[config.mk]
export PLATFORM = ihp-sg13g2
export DESIGN_NAME = conv_sched
export DESIGN_NICKNAME = d
export VERILOG_FILES = /design/src/rtl/conv_pkg.sv /design/src/rtl/conv_pix_cnt.sv /design/src/rtl/conv_sched.sv
export SDC_FILE = /design/constraint.sdc
export NUM_CORES = 1
export LEC_CHECK = 0
export ABC_AREA = 1
export BUFFER_PORTS_ARGS = -buffer_cell sg13g2_buf_2
export CAP_MARGIN = 20
export CORE_MARGIN = 22
export CORE_UTILIZATION = 45
export CTS_CLUSTER_SIZE = 7
export DETAILED_ROUTE_END_ITERATION = 12
export PLACE_DENSITY = 0.67
export SYNTH_ARGS = -nofsm -noshare
export SYNTH_HDL_FRONTEND = slang
export SYNTH_SLANG_ARGS = --single-unit
[constraint.sdc]
create_clock -name clk -period 1.2 [get_ports clk]
set_input_delay 0.06 -clock clk [delete_from_list [all_inputs] [get_ports clk]]
set_output_delay 0.06 -clock clk [all_outputs]
set_load 0.02 [all_outputs]
[src/rtl/conv_pkg.sv]
// Shared scheduler types: FSM state encoding and the stall decode.
// No latency or backpressure of its own; used by conv_sched.
package conv_pkg;

    typedef enum logic [3:0] {
        ST_IDLE,
        ST_FILL,
        ST_CTRL_REQ,
        ST_CTRL_ACK,
        ST_CTRL_RUN,
        ST_CIM_RUN,
        ST_FUNC_REQ,
        ST_FUNC_ACK,
        ST_FUNC_RUN,
        ST_DONE
    } conv_state_t;

    // Only IDLE and FILL let the previous layer write into the ibufs.
    function automatic logic state_stalls(input conv_state_t s);
        return !(s == ST_IDLE || s == ST_FILL);
    endfunction

endpackage

[src/rtl/conv_pix_cnt.sv]
// Raster col/row counter for accepted pixels; win_vld is combinational from the current position.
// Advances one step per adv cycle, clr wins over adv; no backpressure of its own.
module conv_pix_cnt #(
    parameter int img_width  = 28,
    parameter int kernel_dim = 5
) (
    input  logic clk,
    input  logic rst,
    input  logic clr,
    input  logic adv,
    output logic win_vld
);

    localparam int cw = (img_width > 1) ? $clog2(img_width) : 1;

    logic [cw-1:0] col;
    logic [cw-1:0] row;

    always_ff @(posedge clk) begin
        if (rst || clr) begin
            col <= '0;
            row <= '0;
        end else if (adv) begin
            if (col == cw'(img_width - 1)) begin
                col <= '0;
                row <= (row == cw'(img_width - 1)) ? '0 : row + cw'(1);
            end else begin
                col <= col + cw'(1);
            end
        end
    end

    // The pixel at this position is the bottom-right corner of a full window.
    assign win_vld = (row >= cw'(kernel_dim - 1)) && (col >= cw'(kernel_dim - 1));

endmodule

[src/rtl/conv_sched.sv]
// Convolution layer scheduler: ibuf fill -> ctrl -> crossbar -> func per window, counted per frame.
// All outputs registered (one cycle from inputs); o_stall holds the previous layer off outside FILL.
module conv_sched
    import conv_pkg::*;
#(
    parameter int img_width  = 28,
    parameter int kernel_dim = 5,
    localparam int out_dim   = img_width - kernel_dim + 1,
    localparam int cnt_w     = $clog2(out_dim * out_dim + 1)
) (
    input  logic             clk,
    input  logic             rst,
    input  logic             i_start,
    input  logic             i_pixel_we,
    output logic             o_stall,
    input  logic             i_ctrl_busy,
    input  logic             i_cim_busy,
    input  logic             i_func_busy,
    input  logic             i_next_busy,
    output logic             o_ctrl_start,
    output logic             o_func_start,
    output logic             o_busy,
    output logic             o_done,
    output logic             o_overrun,
    output logic [cnt_w-1:0] o_win_cnt
);

    conv_state_t state;
    conv_state_t nxt;

    logic accept;
    logic win_vld;
    logic frame_go;
    logic win_fin;

    // o_busy/o_stall are registered decodes of state, so this matches "state == FILL".
    assign accept   = i_pixel_we && o_busy && !o_stall;
    assign frame_go = (state == ST_IDLE) && i_start;
    assign win_fin  = (state == ST_FUNC_RUN) && !i_func_busy;

    conv_pix_cnt #(
        .img_width  (img_width),
        .kernel_dim (kernel_dim)
    ) u_pix_cnt (
        .clk     (clk),
        .rst     (rst),
        .clr     (frame_go),
        .adv     (accept),
        .win_vld (win_vld)
    );

    always_comb begin
        nxt = state;
        case (state)
            ST_IDLE:     if (i_start)                      nxt = ST_FILL;
            ST_FILL:     if (accept && win_vld)            nxt = ST_CTRL_REQ;
            ST_CTRL_REQ: if (!i_ctrl_busy && !i_func_busy) nxt = ST_CTRL_ACK;
            ST_CTRL_ACK: if (i_ctrl_busy)                  nxt = ST_CTRL_RUN;
            ST_CTRL_RUN: if (!i_ctrl_busy)                 nxt = ST_CIM_RUN;
            ST_CIM_RUN:  if (!i_cim_busy)                  nxt = ST_FUNC_REQ;
            ST_FUNC_REQ: if (!i_next_busy && !i_func_busy) nxt = ST_FUNC_ACK;
            ST_FUNC_ACK: if (i_func_busy)                  nxt = ST_FUNC_RUN;
            ST_FUNC_RUN: begin
                if (!i_func_busy)
                    nxt = (o_win_cnt + cnt_w'(1) == cnt_w'(out_dim * out_dim)) ? ST_DONE : ST_FILL;
            end
            ST_DONE:                                       nxt = ST_IDLE;
            default:                                       nxt = ST_IDLE;
        endcase
    end

    // Outputs are registered from the next state so they line up with the state they describe.
    always_ff @(posedge clk) begin
        if (rst) begin
            state        <= ST_IDLE;
            o_busy       <= 1'b0;
            o_stall      <= 1'b0;
            o_ctrl_start <= 1'b0;
            o_func_start <= 1'b0;
            o_done       <= 1'b0;
            o_overrun    <= 1'b0;
            o_win_cnt    <= '0;
        end else begin
            state        <= nxt;
            o_busy       <= (nxt != ST_IDLE);
            o_stall      <= state_stalls(nxt);
            o_ctrl_start <= (state == ST_CTRL_REQ) && (nxt == ST_CTRL_ACK);
            o_func_start <= (state == ST_FUNC_REQ) && (nxt == ST_FUNC_ACK);
            o_done       <= (nxt == ST_DONE);
            o_overrun    <= o_overrun || (i_pixel_we && !accept);
            if (frame_go)
                o_win_cnt <= '0;
            else if (win_fin)
                o_win_cnt <= o_win_cnt + cnt_w'(1);
        end
    end

endmodule

==> flow_results.org, run 1 <==
** Outcome
- The run finished with clean final reports.

** Critical path
- Startpoint type of the worst setup path :: flop
- Sort of element at the end of the critical path :: flop
- For the worst setup path, the data arrival time is 1230 ps.
- By startpoint and endpoint, the worst setup path is classified as reg2reg.
- Cell type of the slowest stage on the worst timing path :: sg13g2_dfrbpq_2
- Capture instance of the worst register-to-register path :: o_win_cnt[5]
- Max Fanout on Critical Path :: 4
- CP max stage delay :: 220 ps
- The worst register-to-register path begins at state[1].
- Traced cell by cell, the critical path runs through inv_8, nand2_2, nor3_2, nand2_2, nor2b_2, nand3_1, nor2_2, nor2_1, nor3_2.
- STA puts the critical path data required time at 1290 ps.
- The setup check on the worst reg-to-reg path leaves a slack of 60 ps.
- Cell count of the worst reg-to-reg path :: 9

** Clock tree
- Number of CTS-inserted buffers :: 9
- Clock insertion delay at the later pin of the skew report :: 220 ps
- The H-tree was split into 3 levels.
- CTS placed an instance of sg13g2_buf_4 at the clock tree root.
- Clock tree synthesis found a total of 30 sinks.
- Clock-pin slew was measured on the worst setup and hold paths at roughly 40 ps.
- Number of buffers between clock root and the deepest sink :: 2
- TritonCTS built the clock tree.

** Layout
- Number of standard cells in the layout, taps in and fillers out :: 276
- Area grow syn2layout :: 26.7%
- In the final design database the tool counted around 280 nets.
- Cells fill 60.3% of the core in the end.
- Share of post-route cells with drive strength above 1 :: 24.3%
- After filler insertion, the fill cell instance count of the layout stands at 341.
- The number of antenna diodes in the final layout is 0.

** STA
- Remaining max-slew budget at the tightest pin :: 92.8%
- Setup violation total in the final timing report :: 0
- Highest Clock Rate :: 879 MHz
- Total count of max-transition violations in the final report :: 0
- Final period demand of the worst path :: 1140 ps
- The number of max-fanout violations in the final report came to 0.
- Max Clock Skew :: 6.00 ps
- At the pin with the least slew margin, the transition time is 180 ps.
- The worst path uses 94.8% of the clock period.
- Hold timing on the final database bottoms out at a slack of ~36 ps.
- Setup TNS after final layout :: 0 ps
- The count of endpoints failing hold in the final timing report is 0.

** Route
- Count of routing violations after the opening detailed-route iteration :: 37
- First-pass detailed-route iteration total :: 4
- DRC viols :: 0
- The routed design has between 4000 and 5000 µm of wire.
- DRT Metal2 WL :: 2740 µm
- Wire segments on Metal3 add up to 1950 µm in the final route.
- Antenna Violating Nets Remaining :: 0
- In the routed layout, each cell is associated on average with a via count of 4.87.
- Dividing the detail-routed wire length by the instance count gives 17.1 µm.
- Length of routed Metal4 wiring :: around 28 µm
- Via count :: 1,345

** Yosys
- For this run, the register share of the synthesized area comes to 51.3%.
- Synthesis instantiated 27 different standard cells from the library.
- Top cells by count, synth :: sg13g2_nor2_1, sg13g2_dfrbpq_1, sg13g2_inv_1
- The mapped netlist covers ~2900 µm².
- Dividing the synthesized area by the synthesized cell count gives 14.6 µm².
- The largest total area in the synthesized netlist belongs to sg13g2_dfrbpq_1.
- Ranked by total cell area, the synthesized netlist is headed by sg13g2_dfrbpq_1, sg13g2_nor2_1, sg13g2_nor3_1.
- Share of the synthesized area in the top cell type :: around 51%
- Synthesis inferred 30 register bits.
- In the post-synthesis netlist, the cell with the most instances is sg13g2_nor2_1.
- Flip-flop cell with the highest count after synthesis :: sg13g2_dfrbpq_1
- Cells after Synth :: 196
- For this run, the number of Yosys warnings is 1.

** Job
- Number of max-cap violations :: 0

** Placed design
- Including well taps, the total number of placed cells is 254.
- RD Place Congestion :: 0.474
- Input and output buffers added on the ports amount to 23.
- Detailed placement ended at an HPWL of approximately 3700 µm.

** Power and ir drop
- Sw frac :: 14.6%
- Power Total :: 1.95 mW
- Internal Pwr Total :: 1.67 mW
- The clock network burns between 20% and 30% of the power.
- Sequential group share of total power :: 70.0%
- For this design the static power due to leakage is 163 nW.
- P per Cell Area :: 538 nW/µm²
- IR analysis of the VDD net gives a maximum drop of 4120 µV.
- For this design the total switching power over the nets is 0.285 mW.
- In this run, the combinational gates consume 3.9% of the power.

** Die
- For this design the top-level I/O count stands at 24.
- Placeable Area :: 6020 µm²
- Tap cell count :: 0
- The die is about 120 µm wide.
- The floorplan step set the die height to 124 µm.
- Once the floorplan was initialized, standard cells occupied a little under half of the core.
- The floorplan step defined a die boundary enclosing around 15,000 µm².
- The initialized floorplan defines 20 standard-cell rows.

** Global routing
- Via count of the first global-routing pass :: ~1.4k
- Entering global routing, the biggest net connects 9 pins.
- The first global-routing pass estimated slightly below 8000 µm of wire.
- Global-route congestion overflow total :: 0
- Global routing consumed, over all layers together, around 4.6% of the routing resources.
- The initial antenna violation count came to 0.

** Hold path
- In this run the worst hold path is classified as in2reg.
- Hold path startpoint :: i_next_busy
- Min-Delay Path Depth :: 3
- Worst Hold End :: o_func_start
routing by layer:
metal	vias to the layer above	track usage [%]	part of all wire, %
Metal2	547	11.7	58
Metal5	-	0	0.021
Metal1	783	-	-
Metal4	2	0	0.59
Metal3	13	7.42	41
critical path: cells and delay by family, from the launching register on:
kind	cells	cell delay (ps)
flops	1	220
simple gates	8	760
buf+inv	1	30
final cells by class:
cell class / instances / area (µm²) / area share (%)
flip-flops and latches: 30 / 1490 / 40.9
multi-input cells: 134 / 1250 / 34.5
repair buffers: 41 / 352 / 9.70
tie cells: 30 / 218 / 6.00
inverters: 30 / 181 / 5.00
clock buffers: 9 / 131 / 3.60
clock inverters: 2 / 10.9 / 0.300
per-stage QoR:
| stage | setup slack, ps | area (µm²) |
|---|---|---|
| 6_report | 62.6 | 3630 |
| 5_1_grt | -14.6 | 3630 |
| 4_1_cts | 48.5 | 3470 |
| 3_5_place_dp | 60.6 | 3330 |
| 3_3_place_gp | 94.0 | 3330 |
| 2_1_floorplan | 134 | 3080 |
cell families (layout without fill, tap and decap cells):
| group | Yosys count | after routing | share of synthesized area [%] |
|---|---|---|---|
| other | 1 | 30 | 0.253 |
| DFF | 30 | 30 | 51.3 |
| AOI/OAI and AO/OA | 9 | 9 | 2.91 |
| and+or+nand+nor | 123 | 123 | 37.9 |
| xor gates and xnor gates | 2 | 2 | 1.01 |
| buffers and inverters | 31 | 82 | 6.65 |
power by group through the flow:
stage / logic (mW) / registers [mW] / clock network (mW)
2_1_floorplan: 0.0388 / 1.38 / 0
3_3_place_gp: 0.0685 / 1.38 / 0
3_5_place_dp: 0.0685 / 1.38 / 0
4_1_cts: 0.0687 / 1.37 / 0.529
5_1_grt: 0.0867 / 1.37 / 0.571
6_report: 0.0764 / 1.37 / 0.510
how the worst max path moves through the flow:
stage / startpoint / to / slack (ps) / cells after the start
final: state[1] / o_win_cnt[5] / 60 / 9
after global routing: o_busy / u_pix_cnt.row[3] / -10 / 9
after CTS: o_win_cnt[1] / o_win_cnt[8] / 50 / 8
after detailed placement: o_win_cnt[1] / o_win_cnt[8] / 60 / 8
after global placement: o_busy / u_pix_cnt.row[3] / 90 / 9
after floorplan: o_busy / u_pix_cnt.row[3] / 130 / 9
layout by cell type (no fill, tap or decap), drive strengths merged:
| cell type | netlist | final |
|---|---|---|
| nand3 | 9 | 9 |
| tiehi | 1 | 30 |
| dfrbpq | 30 | 30 |
| xnor2 | 2 | 2 |
| buf | 1 | 49 |
| nand4 | 4 | 4 |
| nand2b | 3 | 3 |
| o21ai | 2 | 2 |
| nor2b | 5 | 5 |
| inv | 30 | 32 |
| nor3 | 26 | 26 |
| and3 | 1 | 1 |
| and2 | 7 | 7 |
| a21oi | 6 | 6 |
| nor2 | 36 | 36 |
| nor4 | 3 | 3 |
| a22oi | 1 | 1 |
| nand2 | 27 | 27 |
| dlygate4sd3 | 0 | 1 |
| nand3b | 2 | 2 |
state kept, by name, summed over array words and instances (netlist names), 4 cells and up:
signal and flops:
o_win_cnt 10, u_pix_cnt.col 5, u_pix_cnt.row 5, state 4
what timing repair did:
action,4_1_cts,5_1_grt
hold endpoints to repair,0,1
setup buffers,0,10
hold buffers,0,1
gates resized for setup,0,20
endpoints found under the setup margin,0,10
(Power assumes the default switching activity.)
==> inputs of run 2 (changes only) <==
--- a/config.mk
+++ b/config.mk
@@ -5,7 +5,7 @@
 export SDC_FILE = /design/constraint.sdc
 export NUM_CORES = 1
 export LEC_CHECK = 0
-export ABC_AREA = 1
+export ABC_AREA = 0
 export BUFFER_PORTS_ARGS = -buffer_cell sg13g2_buf_2
 export CAP_MARGIN = 20
 export CORE_MARGIN = 22
==> run 2 against run 1 <==
Synthesized area is 2.5% lower. Largest cell class unchanged. Largest power group unchanged. Count of clock-buffer cells in the layout stayed put. Non-clock buffer count is 8 lower.
==> flow_results.org, run 2 <==
** Route
- The detail route stage leaves a number of antenna-violating nets equal to 0.
- The detailed router placed 1,258 vias in this run.
- Total length of routed wires :: 4620 µm
- Detailed routing placed a total of 59 µm of wire on Metal4.
- First-pass detailed-route iteration total :: 4
- Post-DR vias/cell :: 5.33
- Metal3 wire length :: 2010 µm
- After detailed routing, the wire length on Metal2 is 2560 µm.
- For this block, the initial DRC count from the detailed router was between 100 and 150.
- In the routed design, unresolved DRC markers number 0.
- After detailed routing, the average wire length per cell comes to roughly 20 µm.

** Yosys
- Top cell type by total area after synthesis :: sg13g2_dfrbpq_1
- Sequential-to-total area share from yosys stat :: 52.6%
- A synthesized cell averages 16.9 µm².
- Distinct cell type count after synthesis :: 32
- Largest cells by area after synthesis :: sg13g2_dfrbpq_1, sg13g2_nor2_1, sg13g2_xor2_1
- The cell area that synthesis handed to floorplanning was about 2800 µm².
- After synthesis, the largest area contributor takes up between 50 and 60% of total cell area.
- Register bit total from synthesis :: 30
- Synth Warn # :: 1
- Flip-flop cell with the highest count after synthesis :: sg13g2_dfrbpq_1
- Top cells by count, synth :: sg13g2_dfrbpq_1, sg13g2_nor2_1, sg13g2_inv_1, sg13g2_nand2b_1, sg13g2_nand2_1
- After technology mapping, the gate count stands at about 170.
- Dominant cell by count in the synthesized netlist :: sg13g2_dfrbpq_1

** Placed design
- In this run the tool buffered the top-level ports with 23 buffer cells.
- At the end of routability-driven placement, the weighted congestion stood at 0.530.
- Post-Place Cells :: 223
- Summed over all nets, the half-perimeter wirelength after detailed placement is 3580 µm.

** Layout
- The register with the most flip-flops in the layout has 10 of them.
- Share of post-route cells with drive strength above 1 :: 16.9%
- In the layout the commonest cells are sg13g2_dfrbpq_1, sg13g2_tiehi, sg13g2_buf_2.
- Net count of the finished layout :: 244
- Register with the most flip-flops :: o_win_cnt
- The largest registers in the layout are o_win_cnt: 10 flops, u_pix_cnt.col: 5 flops, u_pix_cnt.row: 5 flops.
- # diodes :: 0
- After the flow finishes, the layout carries non-filler instances totaling 236.
- Area grow syn2layout :: 22.4%
- Final core utilization :: a little under 60%

** STA
- The routed design could run at a clock period as short as 1120 ps.
- Remaining max-slew budget at the tightest pin :: between 90% and 100%
- Max Clock Skew :: roughly 3.0 ps
- For this run, the top clock speed supported by timing is 889 MHz.
- Setup violation total in the final timing report :: 0
- Final worst path period share :: 93.7%
- At the pin with the least slew margin, the transition time is 225 ps.
- The count of endpoints failing hold in the final timing report was 0.
- Total count of max-transition violations in the final report :: 0
- The number of max-fanout violations in the final report was 0.
- Setup TNS after final layout :: 0 ps

** Die
- From bottom edge to top edge, the die measures between 100 and 150 µm.
- DIE AREA :: 15,100 µm²
- Measured along the x axis, the die boundary spans 123 µm.
- Tap cell count :: 0
- Placeable Area :: 5910 µm²
- Rows :: 20
- Number of placed I/O pins :: 24
- For this configuration, the core starts out at a cell density of 47.2%.

** Critical path
- Cell count of the worst reg-to-reg path :: 6
- Type of the worst setup path :: reg2reg
- In this run the register-to-register setup slack is 80 ps.
- Required time of the critical path :: 1290 ps
- Data on the critical path arrives at its endpoint at 1220 ps.
- Launching point of the worst reg2reg path :: state[3]
- Broken down by cell family, the worst path's largest delay share belongs to simple AND/OR/NAND/NOR gates.
- The endpoint identified for the worst register-to-register timing path is o_win_cnt[3].
- The critical path crosses 6 cells after its start point.
- CP max stage delay :: between 200 and 250 ps
- The largest individual stage delay along the critical path comes from the cell sg13g2_dfrbpq_1.
- Number of buffer and inverter instances along the worst setup path :: 1
- Cell-by-cell trace of the critical path :: nand2b_1, nor4_2, buf_1, nand2_1, xor2_1, nor2_1
- Max Fanout on Critical Path :: 6
- The worst setup path is launched from a flop.
- Sort of element at the end of the critical path :: flop

** Clock tree
- The H-tree generated during clock tree synthesis spans 3 levels.
- Number of sinks driven by the clock tree :: 30
- TritonCTS built the clock tree.
- After clock tree synthesis, the flow added hold-fix buffers numbering 0.
- Clock insertion delay at the later pin of the skew report :: about 220 ps
- Clock transition at the registers of the reported paths :: 40 ps
- Clock tree synthesis selected as its root buffer the cell sg13g2_buf_4.
- The longest clock path from root to sink contains 2 buffers.
- TritonCTS created 9 clock buffers.

** Global routing
- For this run the aggregate overflow at the end of global routing stands at 0.
- Entering global routing, the biggest net connects 9 pins.
- Via count of the first global-routing pass :: 1,267
- For this run, the total global-route usage over all layers was measured as 4.40%.
- The initial antenna violation count is 0.
- Global-route wire length before repair :: 7390 µm

** Hold path
- Counting instances, the worst hold path has a depth of 2.
- In this run the most critical hold path is launched from rst.
- The worst hold path terminates at o_busy.
- Type of the worst min-delay path :: in2reg

** Outcome
- The run finished with clean final reports.

** Power and ir drop
- Worst vdd rail ir drop :: ~2500 µV
- P per Cell Area :: ~570 nW/µm²
- The analysis attributes to cell leakage a power of 167 nW.

** Job
- Number of max-cap violations :: 0
==> run 2: where the power goes <==
group | internal (mW) | switching (mW)
clock | 0.278 | 0.229
combinational | 0.0257 | 0.0470
sequential | 1.36 | 0.00517
total | 1.67 | 0.282
==> run 2: logic make-up (layout without fill, tap and decap cells) <==
kind of cell              count (synthesis)  in the layout  synth area share, %
and+or+nand+nor                          89             89                 30.0
DFF                                      30             30                 52.6
AOI/OAI and AO/OA                        17             17                 6.17
xor gates and xnor gates                 13             13                 6.76
buffers and inverters                    13             55                 2.92
muxes                                     2              2                 1.30
other                                     1             30                0.260
==> run 2: per-stage QoR <==
step	power (mW)	cell area (µm²)	worst slack, ps	hold WS, ps
after floorplan	1.43	3000	34.7	113
final	1.95	3420	75.3	22.9
after detailed placement	1.45	3250	101	249
after global placement	1.45	3250	117	249
after CTS	1.96	3390	77.2	18.0
after global routing	2.02	3420	-11.5	13.6
==> run 2: area by class of cell <==
class	instances	area, µm²
Fill cell	335	2500
Sequential cell	30	1470
Multi-Input combinational cell	121	1240
Timing Repair Buffer	33	285
Tie cell	30	218
Clock buffer	9	131
Inverter	11	59.9
Clock inverter	2	10.9
==> run 2: worst max path at each step <==
stage              from               end  slack (ps)
2_1_floorplan    o_busy  u_pix_cnt.row[2]          30
3_3_place_gp   state[0]      o_win_cnt[5]         120
3_5_place_dp   state[0]      o_win_cnt[5]         100
4_1_cts        state[0]      o_win_cnt[9]          80
5_1_grt        state[3]      o_win_cnt[3]         -10
6_report       state[3]      o_win_cnt[3]          80
==> run 2: repair_timing <==
action / 4_1_cts / 5_1_grt
endpoints found under the setup margin: 0 / 5
endpoints found under the hold margin: 0 / 0
setup buffers: 0 / 2
gates resized for setup: 0 / 2
==> run 2: routing by layer <==
metal / global-route usage, % / vias up / part of all wire (%)
Metal4: 0 / 0 / 1.3
Metal3: 7.15 / 16 / 43
Metal1: - / 692 / -
Metal2: 10.9 / 550 / 55
Metal5: 0 / - / 0
==> inputs of run 3 (changes only) <==
--- a/config.mk
+++ b/config.mk
@@ -12,7 +12,8 @@
 export CORE_UTILIZATION = 45
 export CTS_CLUSTER_SIZE = 7
 export DETAILED_ROUTE_END_ITERATION = 12
-export PLACE_DENSITY = 0.67
+export GPL_ROUTABILITY_DRIVEN = 1
+export PLACE_DENSITY = 0.7
 export SYNTH_ARGS = -nofsm -noshare
 export SYNTH_HDL_FRONTEND = slang
 export SYNTH_SLANG_ARGS = --single-unit
==> constraint.sdc (replaced) <==
create_clock -name clk -period 0.9 [get_ports clk]
set_input_delay 0.045 -clock clk [delete_from_list [all_inputs] [get_ports clk]]
set_output_delay 0.045 -clock clk [all_outputs]
set_load 0.02 [all_outputs]
==> run 3 against run 2 <==
The flow now finishes with violations (setup timing). Routed wire length increased by 29%. Combinational power grew 140%. Global-route usage rose by 1.1 points. Die area unchanged. Worst hold slack better by 14 ps. Critical path depth increased by 1. Sequential share of layout area is 7.5 points lower. Maximum frequency grew 5.0%. Final area up 22%. Final cell count increased by 27%.
==> flow_results.org, run 3 (same netlist as run 2, synthesis figures left out) <==
** STA
- On the final layout, the worst clock skew is between 5 and 6 ps.
- Smallest setup slack after layout :: -171 ps
- Setup violations remaining at the end of the flow were counted as 27.
- Final worst path period share :: 119%
- The number of max-fanout violations in the final report is 0.
- Final-report hold violation count :: 0
- Final period demand of the worst path :: 1070 ps
- Remaining max-slew budget at the tightest pin :: 90.1%
- The number of pins with negative max-slew slack in the final report was 0.
- Based on the critical path, the design can be clocked at up to about 930 MHz.
- Unrepaired setup endpoints after global routing :: yes
- In the final timing run, aggregate negative setup slack is -2540 ps.
- For the pin with the worst max-slew slack, the measured transition is between 200 and 250 ps.

** Route
- For this block, the routed nets add up to a little under 6000 µm of wire.
- The pre-antenna-repair detailed-routing pass consisted of 4 iterations.
- Via count :: approximately 1.6k
- Post-DR vias/cell :: approximately 5.3
- After detailed routing, the number of remaining DRC violations is 0.
- The first routing iteration left 55 violations.
- The count of nets left with antenna violations once routing finished came out at 0.
- After detailed routing, the average wire length per cell comes to 19.9 µm.

** Die
- During I/O placement, the number of pins put on the boundary was 24.
- Measured along the y axis, the die boundary spans approximately 120 µm.
- DIE AREA :: 15,100 µm²
- Tap cell count :: 0
- Effective utilization at floorplan :: 47.2%
- Die Width :: between 100 and 150 µm
- After floorplanning, the core was sized to cover between 5000 and 6000 µm².
- Rows :: 20

** Clock tree
- Number of sinks driven by the clock tree :: 30
- The cell sitting at the root of the clock tree is a sg13g2_buf_4.
- The clock passes through at most 2 buffers.
- Depth of the CTS H-tree :: 3
- CTS tree :: built
- The number of clock buffers added by TritonCTS is 9.
- Hold_buf cts :: 0
- Clock insertion delay at the later pin of the skew report :: 220 ps
- Clock transition at the registers of the reported paths :: 40 ps

** Placed design
- The congestion estimate from routability-driven global placement came to 0.538.
- Half-perimeter wire length of the detailed placement result :: 4320 µm
- Input and output buffers added on the ports amount to 23.

** Global routing
- The first global-routing pass estimated 9380 µm of wire.
- Entering global routing, the biggest net connects 9 pins.
- Aggregate global-route resource usage :: 5.49%
- The initial antenna violation count was 0.
- After global routing the overflow that remains totals 0.
- Via count of the first global-routing pass :: 1,547

** Layout
- Flip-flop count of the largest register, all copies and words added :: 10
- The library cell used most frequently in the layout, excluding fill and tap cells, is sg13g2_buf_1.
- For this run, the post-layout net count is 302.
- Counting flops per register, the top entry is o_win_cnt.
- Area grow syn2layout :: 49.5%
- Fill cells in the final layout number between 200 and 300.
- The largest registers in the layout are o_win_cnt: 10 flops, u_pix_cnt.col: 5 flops, u_pix_cnt.row: 5 flops.
- Commonest cells after routing, fill and taps aside :: sg13g2_buf_1, sg13g2_buf_2, sg13g2_tiehi
- # diodes :: 0
- Share of post-route cells with drive strength above 1 :: 31.4%

** Power and ir drop
- Worst vdd rail ir drop :: 6230 µV
- In this run the static leakage power is between 100 and 150 nW.
- Power Total :: about 2.8 mW
- P per Cell Area :: 664 nW/µm²

** Critical path
- The worst setup path is captured at a flop.
- Broken down by cell family, the worst path's largest delay share belongs to simple AND/OR/NAND/NOR gates.
- Library cell appearing most often on the critical path :: sg13g2_buf_1
- Together, buffers and inverters on the worst path number 3.
- Crit path DAT :: 1160 ps
- The slowest stage of the critical path belongs to the cell sg13g2_dfrbpq_2.
- On the worst path, the slowest cell contributes a delay of 190 ps.
- Type of the worst setup path :: reg2reg
- Across all register-to-register paths, the minimum setup slack is -170 ps.
- The critical path goes through or2_1, buf_8, or3_1, buf_1, buf_1, and4_1, a21oi_1.
- STA classifies the critical path startpoint as a flop.
- STA puts the critical path data required time at 990 ps.
- Of all nets on the critical path, the largest fanout is 3.

** Job
- Across the run, the number of max-cap violations was 0.

** Hold path
- In this run the worst hold path is classified as in2reg.

** Outcome
- Violated checks :: setup timing
- The run finished, with violations left.
==> run 3: cell types whose count changed in the layout (fill, tap and decap cells not counted), moves of 5 or more <==
cell,before,now
sg13g2_buf_1,8,55
sg13g2_buf_2,25,34
sg13g2_dfrbpq_1,30,23
sg13g2_nor2_2,0,13
sg13g2_dfrbpq_2,0,7
sg13g2_buf_8,0,7
sg13g2_nor2_1,23,10
sg13g2_nor3_1,7,2
sg13g2_nor3_2,1,6
==> run 3: where the power goes <==
group / internal (mW) / total, mW / switching (mW)
sequential: 1.82 / 1.82 / 0.00415
clock: 0.434 / 0.775 / 0.340
combinational: 0.0825 / 0.174 / 0.0913
total: 2.34 / 2.77 / 0.436
==> run 3: final timing paths <==
path                                start         to  depth (start not counted)
worst min-delay path                  rst   state[0]                          2
worst min register to register  o_overrun  o_overrun                          2
worst max-delay path             state[1]     o_busy                          7
worst max register to register   state[1]     o_busy                          7
==> run 3: final cells by class <==
| cell class | instances | area, µm² | share of cell area [%] |
|---|---|---|---|
| timing repair buffer | 91 | 836 | 20.0 |
| clock inverter | 2 | 10.9 | 0.261 |
| sequential | 30 | 1480 | 35.5 |
| clock buffer | 14 | 167 | 4.00 |
| multi-input combinational | 121 | 1400 | 33.6 |
| tie | 30 | 218 | 5.22 |
| inverter | 11 | 59.9 | 1.43 |
==> run 3: metrics by stage <==
step	utilization, %	hold slack, ps	setup WS [ps]	std cells	area, µm²
after floorplan	-	97.7	-254	194	3020
after global placement	61.3	230	-149	270	3630
after CTS	67.5	22.7	-146	294	3990
final	70.6	36.5	-171	299	4170
after detailed placement	61.3	237	-195	270	3630
after global routing	70.6	17.8	-252	299	4170
==> run 3: repair_timing <==
action                                  CTS  global route
gates resized for setup                  25            26
endpoints found under the setup margin   28            29
setup buffers                             8             5
pin swaps                                21            16
==> run 3: routing by layer <==
metal / wire [µm] / part of all wire [%] / up-vias / track usage [%]
Metal1: - / - / 820 / -
Metal2: 3300 / 55 / 708 / 14.7
Metal3: 2450 / 41 / 46 / 7.98
Metal4: 214 / 3.6 / 0 / 0.185
Metal5: 0 / 0 / - / 0
==> run 3: worst register-to-register path, stage delays in order, from the launching register on <==
cell             delay, ps
sg13g2_dfrbpq_2        190
sg13g2_or2_1           160
sg13g2_buf_8           100
sg13g2_or3_1           160
sg13g2_buf_1            80
sg13g2_buf_1            60
sg13g2_and4_1          120
sg13g2_a21oi_1          80
